--- config.mk ---
export PLATFORM = ihp-sg13g2
export DESIGN_NAME = param_reg_bank_flat
export DESIGN_NICKNAME = d
export VERILOG_FILES = /design/src/rtl/param_reg_bank_pkg.sv /design/src/rtl/param_reg_bank_if.sv /design/src/rtl/param_reg_bank_slot.sv /design/src/rtl/param_reg_bank.sv /design/src/flat_wrapper.sv
export SDC_FILE = /design/constraint.sdc
export NUM_CORES = 1
export LEC_CHECK = 0
export BUFFER_PORTS_ARGS = -buffer_cell sg13g2_buf_4
export CAP_MARGIN = 20
export CORE_MARGIN = 24
export CORE_UTILIZATION = 56
export DETAILED_ROUTE_END_ITERATION = 10
export PLACE_DENSITY = 0.91
export SYNTH_ARGS = -nofsm -noshare
export SYNTH_HDL_FRONTEND = slang
export SYNTH_SLANG_ARGS = --single-unit
export TNS_END_PERCENT = 50
--- constraint.sdc ---
create_clock -name clk -period 1.51 [get_ports clk]
set_input_delay 0.0755 -clock clk [delete_from_list [all_inputs] [get_ports clk]]
set_output_delay 0.0755 -clock clk [all_outputs]
set_load 0.1 [all_outputs]
--- src/rtl/param_reg_bank_pkg.sv ---
// Shared definitions for the parametrised register bank.
//   REG_WIDTH   : default register width in bits
//   RB_LOCK_BIT : bit position of the lock flag inside the LOCK word
//   rb_state_e  : request/response FSM states
//   idx_width   : index width for a given register count (at least 1 bit)
package param_reg_bank_pkg;

  localparam int unsigned REG_WIDTH   = 32;
  localparam int unsigned RB_LOCK_BIT = 0;

  typedef enum logic [0:0] {
    RB_IDLE,
    RB_RESP
  } rb_state_e;

  function automatic int unsigned idx_width(input int unsigned n);
    return (n > 1) ? $clog2(n) : 1;
  endfunction

endpackage

--- src/rtl/param_reg_bank_if.sv ---
// Request/response bus of the register bank.
//   master : drives req_valid/req_write/req_addr/req_wdata/req_wstrb and rsp_ready
//   slave  : drives req_ready and rsp_valid/rsp_rdata/rsp_err
// A request transfers on req_valid & req_ready; a response on rsp_valid & rsp_ready.
interface param_reg_bank_if #(
  parameter int unsigned DATA_W = 32,
  parameter int unsigned ADDR_W = 32
) ();

  logic                  req_valid;
  logic                  req_ready;
  logic                  req_write;
  logic [ADDR_W-1:0]     req_addr;
  logic [DATA_W-1:0]     req_wdata;
  logic [DATA_W/8-1:0]   req_wstrb;
  logic                  rsp_valid;
  logic                  rsp_ready;
  logic [DATA_W-1:0]     rsp_rdata;
  logic                  rsp_err;

  modport master (
    output req_valid, req_write, req_addr, req_wdata, req_wstrb, rsp_ready,
    input  req_ready, rsp_valid, rsp_rdata, rsp_err
  );

  modport slave (
    input  req_valid, req_write, req_addr, req_wdata, req_wstrb, rsp_ready,
    output req_ready, rsp_valid, rsp_rdata, rsp_err
  );

endinterface

--- src/rtl/param_reg_bank_slot.sv ---
// One register of the bank: byte-strobed bus write merged with a full-word hardware write.
//   clk, rst_n   : clock, asynchronous active-low reset (register clears to 0)
//   bus_we_i     : bus write enable for this slot (already decoded and error-free)
//   bus_wstrb_i  : bus byte enables
//   bus_wdata_i  : bus write data
//   hw_we_i      : hardware write enable for this slot
//   hw_wdata_i   : hardware write data
//   q_o          : current register value
module param_reg_bank_slot #(
  parameter int unsigned DATA_W = 32
) (
  input  logic                clk,
  input  logic                rst_n,
  input  logic                bus_we_i,
  input  logic [DATA_W/8-1:0] bus_wstrb_i,
  input  logic [DATA_W-1:0]   bus_wdata_i,
  input  logic                hw_we_i,
  input  logic [DATA_W-1:0]   hw_wdata_i,
  output logic [DATA_W-1:0]   q_o
);

  logic [DATA_W-1:0] q_d, q_q;

  // Bus-strobed bytes win over the hardware word; unstrobed bytes take hw data if present.
  always_comb begin
    q_d = q_q;
    for (int unsigned b = 0; b < DATA_W / 8; b++) begin
      if (bus_we_i && bus_wstrb_i[b]) begin
        q_d[b*8 +: 8] = bus_wdata_i[b*8 +: 8];
      end else if (hw_we_i) begin
        q_d[b*8 +: 8] = hw_wdata_i[b*8 +: 8];
      end
    end
  end

  always_ff @(posedge clk or negedge rst_n) begin
    if (!rst_n) begin
      q_q <= '0;
    end else begin
      q_q <= q_d;
    end
  end

  assign q_o = q_q;

endmodule

--- src/rtl/param_reg_bank.sv ---
// Parametrised register bank with a single-outstanding valid/ready request/response bus.
//   clk, rst_n : clock, asynchronous active-low reset
//   bus        : request/response bus (slave side)
//   hw_we      : hardware write strobe, full word into register hw_idx
//   hw_idx     : hardware write target; out-of-range indices are ignored
//   hw_wdata   : hardware write data
//   regs_q     : flattened register contents, register i at [i*DATA_W +: DATA_W]
// Optional feature macro: REG_LOCK_EN adds a sticky LOCK word at byte address NUM_REGS*4 that,
// once set by the bus, rejects bus writes to all registers until reset.
module param_reg_bank
  import param_reg_bank_pkg::*;
#(
  parameter int unsigned          NUM_REGS = 7,
  parameter int unsigned          DATA_W   = REG_WIDTH,
  parameter int unsigned          ADDR_W   = 32,
  parameter logic [NUM_REGS-1:0]  RO_MASK  = '0,
  localparam int unsigned         IdxW     = idx_width(NUM_REGS)
) (
  input  logic                         clk,
  input  logic                         rst_n,
  param_reg_bank_if.slave              bus,
  input  logic                         hw_we,
  input  logic [IdxW-1:0]              hw_idx,
  input  logic [DATA_W-1:0]            hw_wdata,
  output logic [NUM_REGS*DATA_W-1:0]   regs_q
);

  if (ADDR_W < IdxW + 2) begin : g_bad_addr_w
    $error("param_reg_bank: ADDR_W too small to address NUM_REGS words");
  end
  if (DATA_W % 8 != 0) begin : g_bad_data_w
    $error("param_reg_bank: DATA_W must be a multiple of 8");
  end

  rb_state_e state_d, state_q;
  logic [DATA_W-1:0] rsp_rdata_q;
  logic              rsp_err_q;
  logic [DATA_W-1:0] reg_words [NUM_REGS];

  // Address decode
  logic [ADDR_W-1:0] word_idx;
  logic              aligned, in_range;
  logic [IdxW-1:0]   slot_idx;
  logic              accept, locked;
  logic              dec_err, dec_wr_ok;
  logic [DATA_W-1:0] dec_rdata;

  assign word_idx = bus.req_addr >> 2;
  assign aligned  = (bus.req_addr[1:0] == 2'b00);
  assign in_range = (word_idx < ADDR_W'(NUM_REGS));
  assign slot_idx = word_idx[IdxW-1:0];
  assign accept   = bus.req_valid && (state_q == RB_IDLE);

`ifdef REG_LOCK_EN
  logic lock_q, lock_set, lock_hit;

  assign lock_hit = aligned && (word_idx == ADDR_W'(NUM_REGS));
  assign locked   = lock_q;

  always_ff @(posedge clk or negedge rst_n) begin
    if (!rst_n) begin
      lock_q <= 1'b0;
    end else if (lock_set) begin
      lock_q <= 1'b1;
    end
  end
`else
  assign locked = 1'b0;
`endif

  always_comb begin
    dec_err   = 1'b1;
    dec_wr_ok = 1'b0;
    dec_rdata = '0;
`ifdef REG_LOCK_EN
    lock_set  = 1'b0;
`endif
    if (aligned && in_range) begin
      if (bus.req_write) begin
        dec_err   = RO_MASK[slot_idx] || locked;
        dec_wr_ok = !dec_err;
      end else begin
        dec_err   = 1'b0;
        dec_rdata = reg_words[slot_idx];
      end
`ifdef REG_LOCK_EN
    end else if (lock_hit) begin
      dec_err = 1'b0;
      if (bus.req_write) begin
        // Only an accepted write may set the lock; setting it again is harmless.
        lock_set = accept && bus.req_wstrb[RB_LOCK_BIT / 8] && bus.req_wdata[RB_LOCK_BIT];
      end else begin
        dec_rdata[RB_LOCK_BIT] = lock_q;
      end
`endif
    end
  end

  // Request/response FSM
  always_comb begin
    state_d = state_q;
    unique case (state_q)
      RB_IDLE: if (bus.req_valid) state_d = RB_RESP;
      RB_RESP: if (bus.rsp_ready) state_d = RB_IDLE;
      default: state_d = RB_IDLE;
    endcase
  end

  // Response is captured at the accept edge, so reads see the value before any
  // same-edge hardware write.
  always_ff @(posedge clk or negedge rst_n) begin
    if (!rst_n) begin
      state_q     <= RB_IDLE;
      rsp_rdata_q <= '0;
      rsp_err_q   <= 1'b0;
    end else begin
      state_q <= state_d;
      if (accept) begin
        rsp_rdata_q <= dec_rdata;
        rsp_err_q   <= dec_err;
      end
    end
  end

  assign bus.req_ready = (state_q == RB_IDLE);
  assign bus.rsp_valid = (state_q == RB_RESP);
  assign bus.rsp_rdata = rsp_rdata_q;
  assign bus.rsp_err   = rsp_err_q;

  // Register slots
  for (genvar i = 0; i < NUM_REGS; i++) begin : g_slot
    logic slot_bus_we, slot_hw_we;

    assign slot_bus_we = accept && bus.req_write && dec_wr_ok && (slot_idx == IdxW'(i));
    assign slot_hw_we  = hw_we && (hw_idx == IdxW'(i));

    param_reg_bank_slot #(
      .DATA_W (DATA_W)
    ) u_slot (
      .clk         (clk),
      .rst_n       (rst_n),
      .bus_we_i    (slot_bus_we),
      .bus_wstrb_i (bus.req_wstrb),
      .bus_wdata_i (bus.req_wdata),
      .hw_we_i     (slot_hw_we),
      .hw_wdata_i  (hw_wdata),
      .q_o         (reg_words[i])
    );

    assign regs_q[i*DATA_W +: DATA_W] = reg_words[i];
  end

endmodule
--- src/flat_wrapper.sv ---
// flat-port wrapper written by rule: the top's interface ports become plain ports
module param_reg_bank_flat import param_reg_bank_pkg::*;
#(
  parameter int unsigned          NUM_REGS = 7,
  parameter int unsigned          DATA_W   = REG_WIDTH,
  parameter int unsigned          ADDR_W   = 32,
  parameter logic [NUM_REGS-1:0]  RO_MASK  = '0,
  localparam int unsigned         IdxW     = idx_width(NUM_REGS)
)
  (clk, rst_n, hw_we, hw_idx, hw_wdata, regs_q, bus_req_valid, bus_req_write, bus_req_addr, bus_req_wdata, bus_req_wstrb, bus_rsp_ready, bus_req_ready, bus_rsp_valid, bus_rsp_rdata, bus_rsp_err);
  param_reg_bank_if #(.DATA_W(DATA_W), .ADDR_W(ADDR_W)) bus_i ();
  input  logic clk;
  input  logic rst_n;
  input  logic hw_we;
  input  logic [IdxW-1:0] hw_idx;
  input  logic [DATA_W-1:0] hw_wdata;
  output logic [NUM_REGS*DATA_W-1:0] regs_q;
  input wire logic [$bits(bus_i.req_valid)-1:0] bus_req_valid;
  input wire logic [$bits(bus_i.req_write)-1:0] bus_req_write;
  input wire logic [$bits(bus_i.req_addr)-1:0] bus_req_addr;
  input wire logic [$bits(bus_i.req_wdata)-1:0] bus_req_wdata;
  input wire logic [$bits(bus_i.req_wstrb)-1:0] bus_req_wstrb;
  input wire logic [$bits(bus_i.rsp_ready)-1:0] bus_rsp_ready;
  output wire logic [$bits(bus_i.req_ready)-1:0] bus_req_ready;
  output wire logic [$bits(bus_i.rsp_valid)-1:0] bus_rsp_valid;
  output wire logic [$bits(bus_i.rsp_rdata)-1:0] bus_rsp_rdata;
  output wire logic [$bits(bus_i.rsp_err)-1:0] bus_rsp_err;
  assign bus_i.req_valid = bus_req_valid;
  assign bus_i.req_write = bus_req_write;
  assign bus_i.req_addr = bus_req_addr;
  assign bus_i.req_wdata = bus_req_wdata;
  assign bus_i.req_wstrb = bus_req_wstrb;
  assign bus_i.rsp_ready = bus_rsp_ready;
  assign bus_req_ready = bus_i.req_ready;
  assign bus_rsp_valid = bus_i.rsp_valid;
  assign bus_rsp_rdata = bus_i.rsp_rdata;
  assign bus_rsp_err = bus_i.rsp_err;
  param_reg_bank #(.NUM_REGS(NUM_REGS), .DATA_W(DATA_W), .ADDR_W(ADDR_W), .RO_MASK(RO_MASK)) u_core (.clk(clk), .rst_n(rst_n), .bus(bus_i), .hw_we(hw_we), .hw_idx(hw_idx), .hw_wdata(hw_wdata), .regs_q(regs_q));
endmodule
==> results.rst, run 1 <==
.. list-table::
   :header-rows: 1

   * - Metric
     - Value
   * - Critical-path cell with the highest stage delay
     - sg13g2_buf_1
   * - Worst-case vdd ir drop
     - 22.0 mV
   * - Die footprint
     - 0.0710 mm2
   * - Buffers added on ports
     - 367
   * - Worst Path Class, Setup
     - reg2reg
   * - Initial core utilization
     - 56.8%
   * - Antenna violations before repair
     - 0
   * - Bufs and invs on worst path
     - 4
   * - Max-fanout violation count
     - 0
   * - Std-Cell Rows
     - 57
   * - Non-Filler Instances
     - 1678
   * - Fraction of final layout cells with drive strength greater than 1
     - 30.0%
   * - Bufs on Longest Clock Path
     - 3
   * - Total number of yosys warnings
     - 1
   * - Clk root buf
     - sg13g2_buf_8
   * - Sort of element at the end of the critical path
     - flop
   * - Gate count after technology mapping
     - 1199
   * - Total of endpoints with negative setup slack in the final report
     - 0
   * - Die outline height
     - 266 um
   * - Total instance count after detailed placement
     - 1594
   * - Detailed router's first-iteration violation count
     - 992
   * - Status
     - completed
   * - Number of cells traversed by the worst hold path
     - 3
   * - Data required time at the worst endpoint
     - 1.67 ns
   * - Number of global-route vias before repair
     - 12.3k
   * - Maximum number of pins on one net before global-route repair
     - 9
   * - Slew margin rel.
     - 86.4%
   * - HPWL after DPL
     - 57.1 mm
   * - Area added between synthesis and finish
     - 30.2%
   * - Depth of the most critical reg-to-reg path
     - 7
   * - Clock tree from TritonCTS
     - done
   * - Number of nets in the finished design
     - 1781
   * - RSZ-0062 raised after global routing
     - no
   * - Path category of the worst min-delay check
     - in2reg
   * - Area of the mapped netlist
     - 0.0267 mm2
   * - Clock insertion delay at the later pin of the skew report
     - 0.32 ns
   * - Fin Clk Skew
     - 0.0129 ns
   * - Routed vias
     - 12.0k
   * - Critical path launch point type
     - flop
   * - Worst path max stage delay
     - 0.22 ns
   * - PD cells
     - 788 mW/mm2
   * - CTS H-tree lvls
     - 3
   * - Setup slack on the worst flop-to-flop path
     - 0.1 ns
   * - Post-route DRC
     - 0
   * - Count of state elements after synthesis
     - 258
   * - Kind of cell adding the most delay to the critical path
     - buffers and inverters
   * - Setup repair bufs after CTS
     - 0
   * - Ordered list of cells on the worst path
     - buf_1 -> nand2b_1 -> buf_2 -> buf_2 -> buf_1 -> nand2_1 -> o21ai_1
   * - Beginning of the worst register-to-register path
     - u_core.bus.rsp_valid
   * - Number of iterations in the first detailed-routing pass
     - 5
   * - Global placement routability congestion
     - 0.622
   * - Syn_nets
     - 1308
   * - Final min period
     - 1.41 ns
   * - Total CTS buffers
     - 42
   * - Pins Over Slew Limit
     - 0
   * - Number of routed nets with antenna violations
     - 0
   * - Unique masters post-synth
     - 25
   * - Horizontal die dimension
     - 266 um
   * - Boundary Pins
     - 368
   * - Global-route usage over all layers
     - 13.7%
   * - Hold_ws
     - 0.0845 ns
   * - Clock transition at the registers of the reported paths
     - 0.03 ns
   * - Maximum fanout count along the critical path
     - 8
   * - Routed via count divided by cell count
     - 7.13
   * - Worst EP arrival
     - 1.57 ns
   * - Congestion Overflow GR
     - 0
   * - Highest achievable clock rate
     - 0.707 GHz
   * - Worst min-delay path startpoint
     - hw_wdata[11]
   * - Antenna diode count
     - 0
   * - Share of the yosys chip area belonging to registers
     - 47.3%
   * - Wire length of the first global-routing pass
     - 110 mm
   * - Worst Hold Endpoint
     - u_core.g_slot[2].u_slot.q_o[11]
   * - Clock sink count
     - 258
   * - Worst R2R End
     - u_core.bus.rsp_rdata[12]
   * - Number of logic stages on the critical path including buffering
     - 7
   * - Area of the core
     - 0.0471 mm2
   * - Final Hold Fails
     - 0
   * - Post-route clock period utilization
     - 93.7%
   * - Max-cap check violation count
     - 0
   * - Post-DR wirelength/cell
     - 45.7 um
   * - Avg Cell Area, Syn
     - 22.3 um2
   * - Overall routed net length
     - 76.7 mm
   * - Tapcells inserted
     - 0
   * - Transition time of the tightest slew-check pin
     - 0.342 ns
   * - Leakage power
     - 1150 nW
[cells by family after synthesis]
family | count (synthesis) | share of synthesized area (%)
DFF | 258 | 47.3
muxes | 513 | 37.2
AOI/OAI and AO/OA | 97 | 3.94
buffers and inverters | 169 | 6.23
and+or+nand+nor | 162 | 5.32
[metrics by stage]
stage	total power, mW	instance area [um2]	utilization [%]	setup TNS (ns)	worst slack [ns]
floorplan	18.0	26700	-	0	0.136
CTS	27.3	34800	73.9	0	0.0988
finish	27.4	34800	73.9	0	0.0953
global placement	20.5	32200	68.3	0	0.0233
detailed placement	20.7	32200	68.3	-0.0934	-0.0111
global route	28.0	34800	73.9	0	0.0157
[where the power goes]
group	total, mW	switching, mW	internal (mW)
Sequential	11.8	0.901	10.9
Combinational	9.08	6.00	3.08
Clock	6.57	2.21	4.36
[cells in the mapped netlist (all sizes together)]
cell type	number	area (um2)
nand2b	11	99.8
a21o	32	406
a22oi	32	347
nor2b	2	18.1
buf	167	1650
nor3	30	279
nand2	39	283
and4	1	14.5
nand4	29	316
inv	2	10.9
mux4	32	1220
nor4	5	54.4
nand3	2	18.1
or2	1	9.07
dfrbpq	258	12600
mux2	481	8730
nand3b	1	12.7
or4	1	14.5
nor2	38	276
o21ai	33	299
and3	2	25.4
[routing by layer]
metal   share of wire, %  routed length, um  global-route usage [%]  up-vias
Metal2                50              38000                    33.5     5895
Metal1                 -                  -                       -     5538
Metal5             0.063                 48                       0        -
Metal4               5.0               3870                   0.729        8
Metal3                45              34800                    21.8      519
[worst register-to-register path, delay by kind of cell, from the launching register on]
family                 cells  stage delay (ns)
AO/OA/AOI/OAI              1             0.08
buffers and inverters      4             0.73
flip-flops                 1             0.17
AND/OR/NAND/NOR            2             0.29
[placed cells by master (no fill, tap or decap), types with 2 or more instances in the layout]
cell,count
sg13g2_and3_1,2
sg13g2_nand2b_1,11
sg13g2_nand3_1,2
sg13g2_buf_8,20
sg13g2_nand2_1,39
sg13g2_nor2b_1,2
sg13g2_nor4_1,5
sg13g2_nand4_1,29
sg13g2_dlygate4sd3_1,34
sg13g2_buf_4,374
sg13g2_inv_1,2
sg13g2_mux2_1,481
sg13g2_mux4_1,32
sg13g2_nor2_1,38
sg13g2_buf_2,68
sg13g2_buf_16,41
sg13g2_a21o_1,32
sg13g2_buf_1,109
sg13g2_o21ai_1,33
sg13g2_a22oi_1,32
sg13g2_nor3_1,29
sg13g2_dfrbpq_1,258
[registers in the layout, indices dropped and copies added (netlist names)]
name,flops
u_core.bus.rsp_err,1
u_core.g_slot.u_slot.q_o,224
u_core.bus.rsp_rdata,32
u_core.bus.rsp_valid,1
[worst max path at each step]
stage,startpoint,end,slack [ns]
after floorplan,u_core.bus.rsp_valid,u_core.g_slot[0].u_slot.q_o[0],0.14
after global placement,bus_req_addr[27],u_core.g_slot[1].u_slot.q_o[30],0.02
after detailed placement,bus_req_addr[27],u_core.g_slot[1].u_slot.q_o[26],-0.01
after CTS,u_core.bus.rsp_valid,u_core.g_slot[0].u_slot.q_o[19],0.1
after global routing,u_core.bus.rsp_valid,u_core.bus.rsp_rdata[12],0.02
final,u_core.bus.rsp_valid,u_core.bus.rsp_rdata[12],0.1
[timing repair]
item | in CTS | in global routing
hold buffers | 34 | 0
endpoints found under the hold margin | 228 | 0
setup endpoints to repair | 0 | 2
resized for setup | 0 | 1
[area by class of cell]
type | count | area, um2
flip-flops and latches | 258 | 12600
clock buffers | 50 | 2070
inverters | 2 | 10.9
repair buffers | 596 | 7650
multi-input cells | 772 | 12400
fillers | 1720 | 12300
No activity file was read; power rests on OpenSTA's default activity.
==> run 2: changes to the inputs <==
--- a/config.mk
+++ b/config.mk
@@ -5,11 +5,12 @@
 export SDC_FILE = /design/constraint.sdc
 export NUM_CORES = 1
 export LEC_CHECK = 0
-export BUFFER_PORTS_ARGS = -buffer_cell sg13g2_buf_4
+export BUFFER_PORTS_ARGS = -buffer_cell sg13g2_buf_2
 export CAP_MARGIN = 20
 export CORE_MARGIN = 24
 export CORE_UTILIZATION = 56
 export DETAILED_ROUTE_END_ITERATION = 10
+export GPL_ROUTABILITY_DRIVEN = 0
 export PLACE_DENSITY = 0.91
 export SYNTH_ARGS = -nofsm -noshare
 export SYNTH_HDL_FRONTEND = slang
==> results.rst, run 2 (same netlist as run 1, synthesis figures left out) <==
.. list-table::
   :header-rows: 1

   * - Metric
     - Value
   * - Overall routed net length
     - 76.7 mm
   * - Antenna diode count
     - 0
   * - Max-fanout violation count
     - 0
   * - Path category of the worst min-delay check
     - in2reg
   * - Detailed router's first-iteration violation count
     - 952
   * - Max FFs per register
     - 224
   * - Number of nets in the finished design
     - 1770
   * - Status
     - completed
   * - Final min period
     - 1.40 ns
   * - Post-route clock period utilization
     - 92.8%
   * - Maximum fanout count along the critical path
     - 8
   * - Die outline height
     - 266 um
   * - Bufs and invs on worst path
     - 3
   * - Pins Over Slew Limit
     - 0
   * - HPWL after DPL
     - 56.2 mm
   * - Fraction of final layout cells with drive strength greater than 1
     - 30.1%
   * - Highest achievable clock rate
     - 0.714 GHz
   * - Clock insertion delay at the later pin of the skew report
     - 0.31 ns
   * - Worst Path Class, Setup
     - reg2reg
   * - Clock tree from TritonCTS
     - done
   * - Most common cell after layout, fill and taps aside
     - sg13g2_mux2_1
   * - Number of routed nets with antenna violations
     - 0
   * - Number of global-route vias before repair
     - 12.0k
   * - Antenna violations before repair
     - 0
   * - Area of the core
     - 0.0471 mm2
   * - Wire length of the first global-routing pass
     - 109 mm
   * - Number of iterations in the first detailed-routing pass
     - 5
   * - Bufs on Longest Clock Path
     - 3
   * - Routed vias
     - 12.2k
   * - Worst-case vdd ir drop
     - 15.9 mV
   * - Transition time of the tightest slew-check pin
     - 0.355 ns
   * - Routed via count divided by cell count
     - 7.34
   * - Most used cells in the layout excluding fill and tap cells
     - sg13g2_mux2_1 (481), sg13g2_buf_2 (433), sg13g2_dfrbpq_1 (258), sg13g2_buf_1 (109), sg13g2_buf_16 (41)
   * - Max-cap check violation count
     - 0
   * - Tapcells inserted
     - 0
   * - Total Neg Setup Slack
     - 0 ns
   * - Fill cell count
     - 1870
   * - Total CTS buffers
     - 42
   * - Clock transition at the registers of the reported paths
     - 0.03 ns
   * - PD cells
     - 819 mW/mm2
   * - Data required time at the worst endpoint
     - 1.69 ns
   * - Post-DR wirelength/cell
     - 46.0 um
   * - Critical path launch point type
     - flop
   * - Slew margin rel.
     - 85.9%
   * - Post-route DRC
     - 0
   * - Global-route usage over all layers
     - 13.6%
   * - Worst EP arrival
     - 1.58 ns
   * - Boundary Pins
     - 368
   * - Ordered list of cells on the worst path
     - nand3b_1 -> buf_4 -> buf_1 -> nor3_1 -> nand4_1 -> buf_2 -> mux2_1
   * - Sort of element at the end of the critical path
     - flop
   * - Clock sink count
     - 258
   * - RSZ-0062 raised after global routing
     - no
   * - Die footprint
     - 0.0710 mm2
   * - Fin Clk Skew
     - 0.0105 ns
   * - CTS H-tree lvls
     - 3
   * - Final Hold Fails
     - 0
   * - Initial core utilization
     - 56.8%
   * - Maximum number of pins on one net before global-route repair
     - 9
   * - Std-Cell Rows
     - 57
   * - Kind of cell adding the most delay to the critical path
     - simple AND/OR/NAND/NOR gates
   * - Buffers added on ports
     - 367
   * - Leakage power
     - 1220 nW
   * - Critical-path cell with the highest stage delay
     - sg13g2_dfrbpq_1
   * - Total of endpoints with negative setup slack in the final report
     - 0
   * - Horizontal die dimension
     - 266 um
   * - Total power
     - 26.7 mW
   * - Area added between synthesis and finish
     - 22.0%
   * - Congestion Overflow GR
     - 0
   * - Worst path max stage delay
     - 0.20 ns
   * - Clk root buf
     - sg13g2_buf_8
[run 2: worst register-to-register path: cells and delay by family, from the launching register on]
kind	cells	stage delay [ns]
buffers and inverters	3	0.45
DFF	1	0.20
muxes	1	0.18
and+or+nand+nor	3	0.45
[run 2: where the power goes]
group | switching, mW | internal, mW
clock network | 2.16 | 4.36
registers | 0.875 | 10.9
logic | 6.02 | 2.42
[run 2: final timing paths]
check | startpoint | endpoint | slack (ns) | cells after the start
min reg2reg | u_core.bus.rsp_rdata[16] | u_core.bus.rsp_rdata[16] | 0.28 | 2
min in group asynchronous | rst_n | u_core.g_slot[4].u_slot.q_o[26] | 0.16 | 2
max reg2reg | u_core.bus.rsp_valid | u_core.g_slot[6].u_slot.q_o[10] | 0.11 | 7
min | bus_req_wdata[23] | u_core.g_slot[2].u_slot.q_o[23] | 0.03 | 2
max | u_core.bus.rsp_valid | u_core.g_slot[6].u_slot.q_o[10] | 0.11 | 7
max in group asynchronous | rst_n | u_core.g_slot[2].u_slot.q_o[17] | 0.87 | 4
[run 2: metrics by stage]
stage               setup WS (ns)  hold slack (ns)  cells  instance area (um2)  util [%]
finish                      0.109           0.0262   1667                32600      69.3
global route               0.0179         0.000702   1667                32600      69.3
floorplan                   0.136            0.149   1199                26700         -
detailed placement        0.00869            0.212   1590                30100      64.0
CTS                         0.135         0.000251   1666                32600      69.3
global placement           0.0721            0.210   1590                30100      64.0
[run 2: timing repair]
item	in CTS	in global routing
setup endpoints to repair	1	0
endpoints found under the hold margin	108	1
hold buffers	25	1
setup buffers	1	0
gates resized for setup	0	0
[run 2: routing by layer]
layer | up-vias | global-route usage (%) | routed length [um]
Metal5 | - | 0 | 41
Metal3 | 638 | 21.2 | 33800
Metal1 | 5522 | - | -
Metal2 | 6063 | 33.6 | 37700
Metal4 | 9 | 0.915 | 5100
[run 2: cell type report]
class	count	area (um2)	share of cell area [%]
clock buffers	50	2070	6.35
repair buffers	585	5460	16.8
inverters	2	10.9	0.0334
multi-input cells	772	12400	38.1
flip-flops and latches	258	12600	38.8
==> run 3: changes to the inputs <==
==> constraint.sdc (replaced) <==
create_clock -name clk -period 1.54 [get_ports clk]
set_input_delay 0.077 -clock clk [delete_from_list [all_inputs] [get_ports clk]]
set_output_delay 0.077 -clock clk [all_outputs]
set_load 0.1 [all_outputs]
==> results.rst, run 3 (same netlist as run 1, synthesis figures left out) <==
.. list-table::
   :header-rows: 1

   * - Metric
     - Value
   * - Status
     - completed
   * - Share of power burned in registers
     - 43.9%
   * - Die outline height
     - 266 um
   * - Gate power share
     - 31.6%
   * - Global-route usage over all layers
     - 13.3%
   * - Clock sink count
     - 258
   * - Pins Over Slew Limit
     - 0
   * - Maximum number of pins on one net before global-route repair
     - 9
   * - Post-DR wirelength/cell
     - 45.1 um
   * - Worst-case vdd ir drop
     - 14.2 mV
   * - Number of global-route vias before repair
     - 12.3k
   * - Sort of element at the end of the critical path
     - flop
   * - Clock insertion delay at the later pin of the skew report
     - 0.30 ns
   * - Total of endpoints with negative setup slack in the final report
     - 0
   * - Path category of the worst min-delay check
     - in2reg
   * - Data required time at the worst endpoint
     - 1.73 ns
   * - Overall routed net length
     - 75.0 mm
   * - Critical path launch point type
     - flop
   * - Clk root buf
     - sg13g2_buf_8
   * - Maximum fanout count along the critical path
     - 8
   * - Worst EP arrival
     - 1.52 ns
   * - Post-route clock period utilization
     - 86.7%
   * - Total CTS buffers
     - 42
   * - Buffers added on ports
     - 367
   * - Post-route DRC
     - 0
   * - Final Worst Setup Slack
     - 0.205 ns
   * - Max-fanout violation count
     - 0
   * - Number of iterations in the first detailed-routing pass
     - 5
   * - Clock tree from TritonCTS
     - done
   * - Power dissipated by switching net loads
     - 8.81 mW
   * - Antenna violations before repair
     - 0
   * - Horizontal die dimension
     - 266 um
   * - Depth of the most critical reg-to-reg path
     - 7
   * - Number of routed nets with antenna violations
     - 0
   * - Worst min-delay path startpoint
     - bus_req_wdata[22]
   * - Antenna diode count
     - 0
   * - Clock group share of total power
     - 24.5%
   * - Die footprint
     - 0.0710 mm2
   * - Leakage power
     - 1220 nW
   * - Post-placement setup slack
     - 0.0650 ns
   * - Total instance count after detailed placement
     - 1592
   * - Fraction of final layout cells with drive strength greater than 1
     - 30.2%
   * - Area added between synthesis and finish
     - 21.9%
   * - Worst Path Class, Setup
     - reg2reg
   * - Bufs on Longest Clock Path
     - 3
   * - Slew margin rel.
     - 86.2%
   * - Total Neg Setup Slack
     - 0 ns
   * - Highest achievable clock rate
     - 0.749 GHz
   * - PD cells
     - 801 mW/mm2
   * - Internal Pwr Total
     - 17.3 mW
   * - Area of all placed cells without fillers
     - 0.0326 mm2
   * - Number of nets in the finished design
     - 1766
   * - Fill cell count
     - 1893
   * - Transition time of the tightest slew-check pin
     - 0.347 ns
   * - Max FFs per register
     - 224
   * - Boundary Pins
     - 368
   * - Routed vias
     - 12.0k
   * - Std-Cell Rows
     - 57
   * - Congestion Overflow GR
     - 0
   * - Total of cells resized after clock tree synthesis
     - 0
   * - Area of the core
     - 0.0471 mm2
   * - Worst R2R End
     - u_core.g_slot[6].u_slot.q_o[14]
   * - Final min period
     - 1.33 ns
   * - Post-detailed-placement cell area
     - 0.0302 mm2
   * - Final Hold Fails
     - 0
   * - Initial core utilization
     - 56.8%
   * - Most common cell after layout, fill and taps aside
     - sg13g2_mux2_1
   * - Most used cells in the layout excluding fill and tap cells
     - sg13g2_mux2_1 (481), sg13g2_buf_2 (435), sg13g2_dfrbpq_1 (258), sg13g2_buf_1 (110), sg13g2_buf_16 (42)
   * - Routed via count divided by cell count
     - 7.21
   * - Worst Hold Endpoint
     - u_core.g_slot[3].u_slot.q_o[22]
   * - Tapcells inserted
     - 0
   * - Setup slack on the worst flop-to-flop path
     - 0.21 ns
   * - HPWL after DPL
     - 56.8 mm
   * - Number of cells traversed by the worst hold path
     - 2
   * - RSZ-0062 raised after global routing
     - no
   * - Beginning of the worst register-to-register path
     - u_core.bus.rsp_valid
   * - CTS H-tree lvls
     - 3
   * - Switching share of power
     - 33.8%
   * - Clock transition at the registers of the reported paths
     - 0.03 ns
   * - Detailed router's first-iteration violation count
     - 880
   * - Total power
     - 26.1 mW
   * - Non-Filler Instances
     - 1663
   * - Max-cap check violation count
     - 0
   * - Fin Clk Skew
     - 0.00881 ns
   * - Wire length of the first global-routing pass
     - 107 mm
==> run 3: changes by cell type in the layout (fill, tap and decap cells not counted), sizes merged <==
cell / change
buf: +3
dlygate4sd3: -7
==> run 3: per-layer routing <==
metal   GRT usage [%]  routed length [um]
Metal5              0                  12
Metal4          0.813                3650
Metal3           21.8               34600
Metal2           31.7               36800
==> run 3: repair_timing <==
action | 4_1_cts | 5_1_grt
endpoints found under the hold margin | 61 | 2
setup endpoints to repair | 0 | 52
setup buffers | 0 | 2
hold buffers | 18 | 1
==> run 3: stage by stage <==
stage | util, % | hold WS, ns
after floorplan | - | 0.151
after global placement | 64.1 | 0.213
after detailed placement | 64.1 | 0.212
after CTS | 69.1 | 0.000127
after global routing | 69.2 | 0.00109
final | 69.2 | 0.0168
==> run 3: final cells by class <==
type                            instances  area (um2)  share of cell area (%)
Timing Repair Buffer                  581        5430                    16.7
Multi-Input combinational cell        772       12400                    38.1
Inverter                                2        10.9                  0.0334
Clock buffer                           50        2070                    6.36
Sequential cell                       258       12600                    38.8
==> run 3: critical path, stage by stage, from the launching register on <==
cell             delay (ns)
sg13g2_dfrbpq_1        0.20
sg13g2_nand3b_1        0.12
sg13g2_buf_4           0.10
sg13g2_buf_1           0.13
sg13g2_nor3_1          0.15
sg13g2_nand4_1         0.14
sg13g2_buf_2           0.20
sg13g2_mux2_1          0.17
==> run 3: how the worst max path moves through the flow <==
stage	depth (start not counted)	from	to	slack, ns
final	7	u_core.bus.rsp_valid	u_core.g_slot[6].u_slot.q_o[14]	0.21
after floorplan	7	u_core.bus.rsp_valid	u_core.g_slot[0].u_slot.q_o[0]	0.17
after CTS	6	u_core.bus.rsp_valid	u_core.g_slot[5].u_slot.q_o[9]	0.06
after global placement	8	bus_req_addr[28]	u_core.bus.rsp_rdata[19]	0.08
after detailed placement	8	bus_req_addr[22]	u_core.bus.rsp_rdata[18]	0.07
after global routing	7	u_core.bus.rsp_valid	u_core.g_slot[5].u_slot.q_o[9]	0.11
==> run 3: power by group through the flow <==
stage / registers (mW) / logic, mW / clock network [mW]
finish: 11.5 / 8.24 / 6.40
global route: 11.6 / 8.50 / 6.62
CTS: 11.4 / 8.22 / 6.37
detailed placement: 11.5 / 8.13 / 0
global placement: 11.4 / 7.98 / 0
floorplan: 15.5 / 2.09 / 0
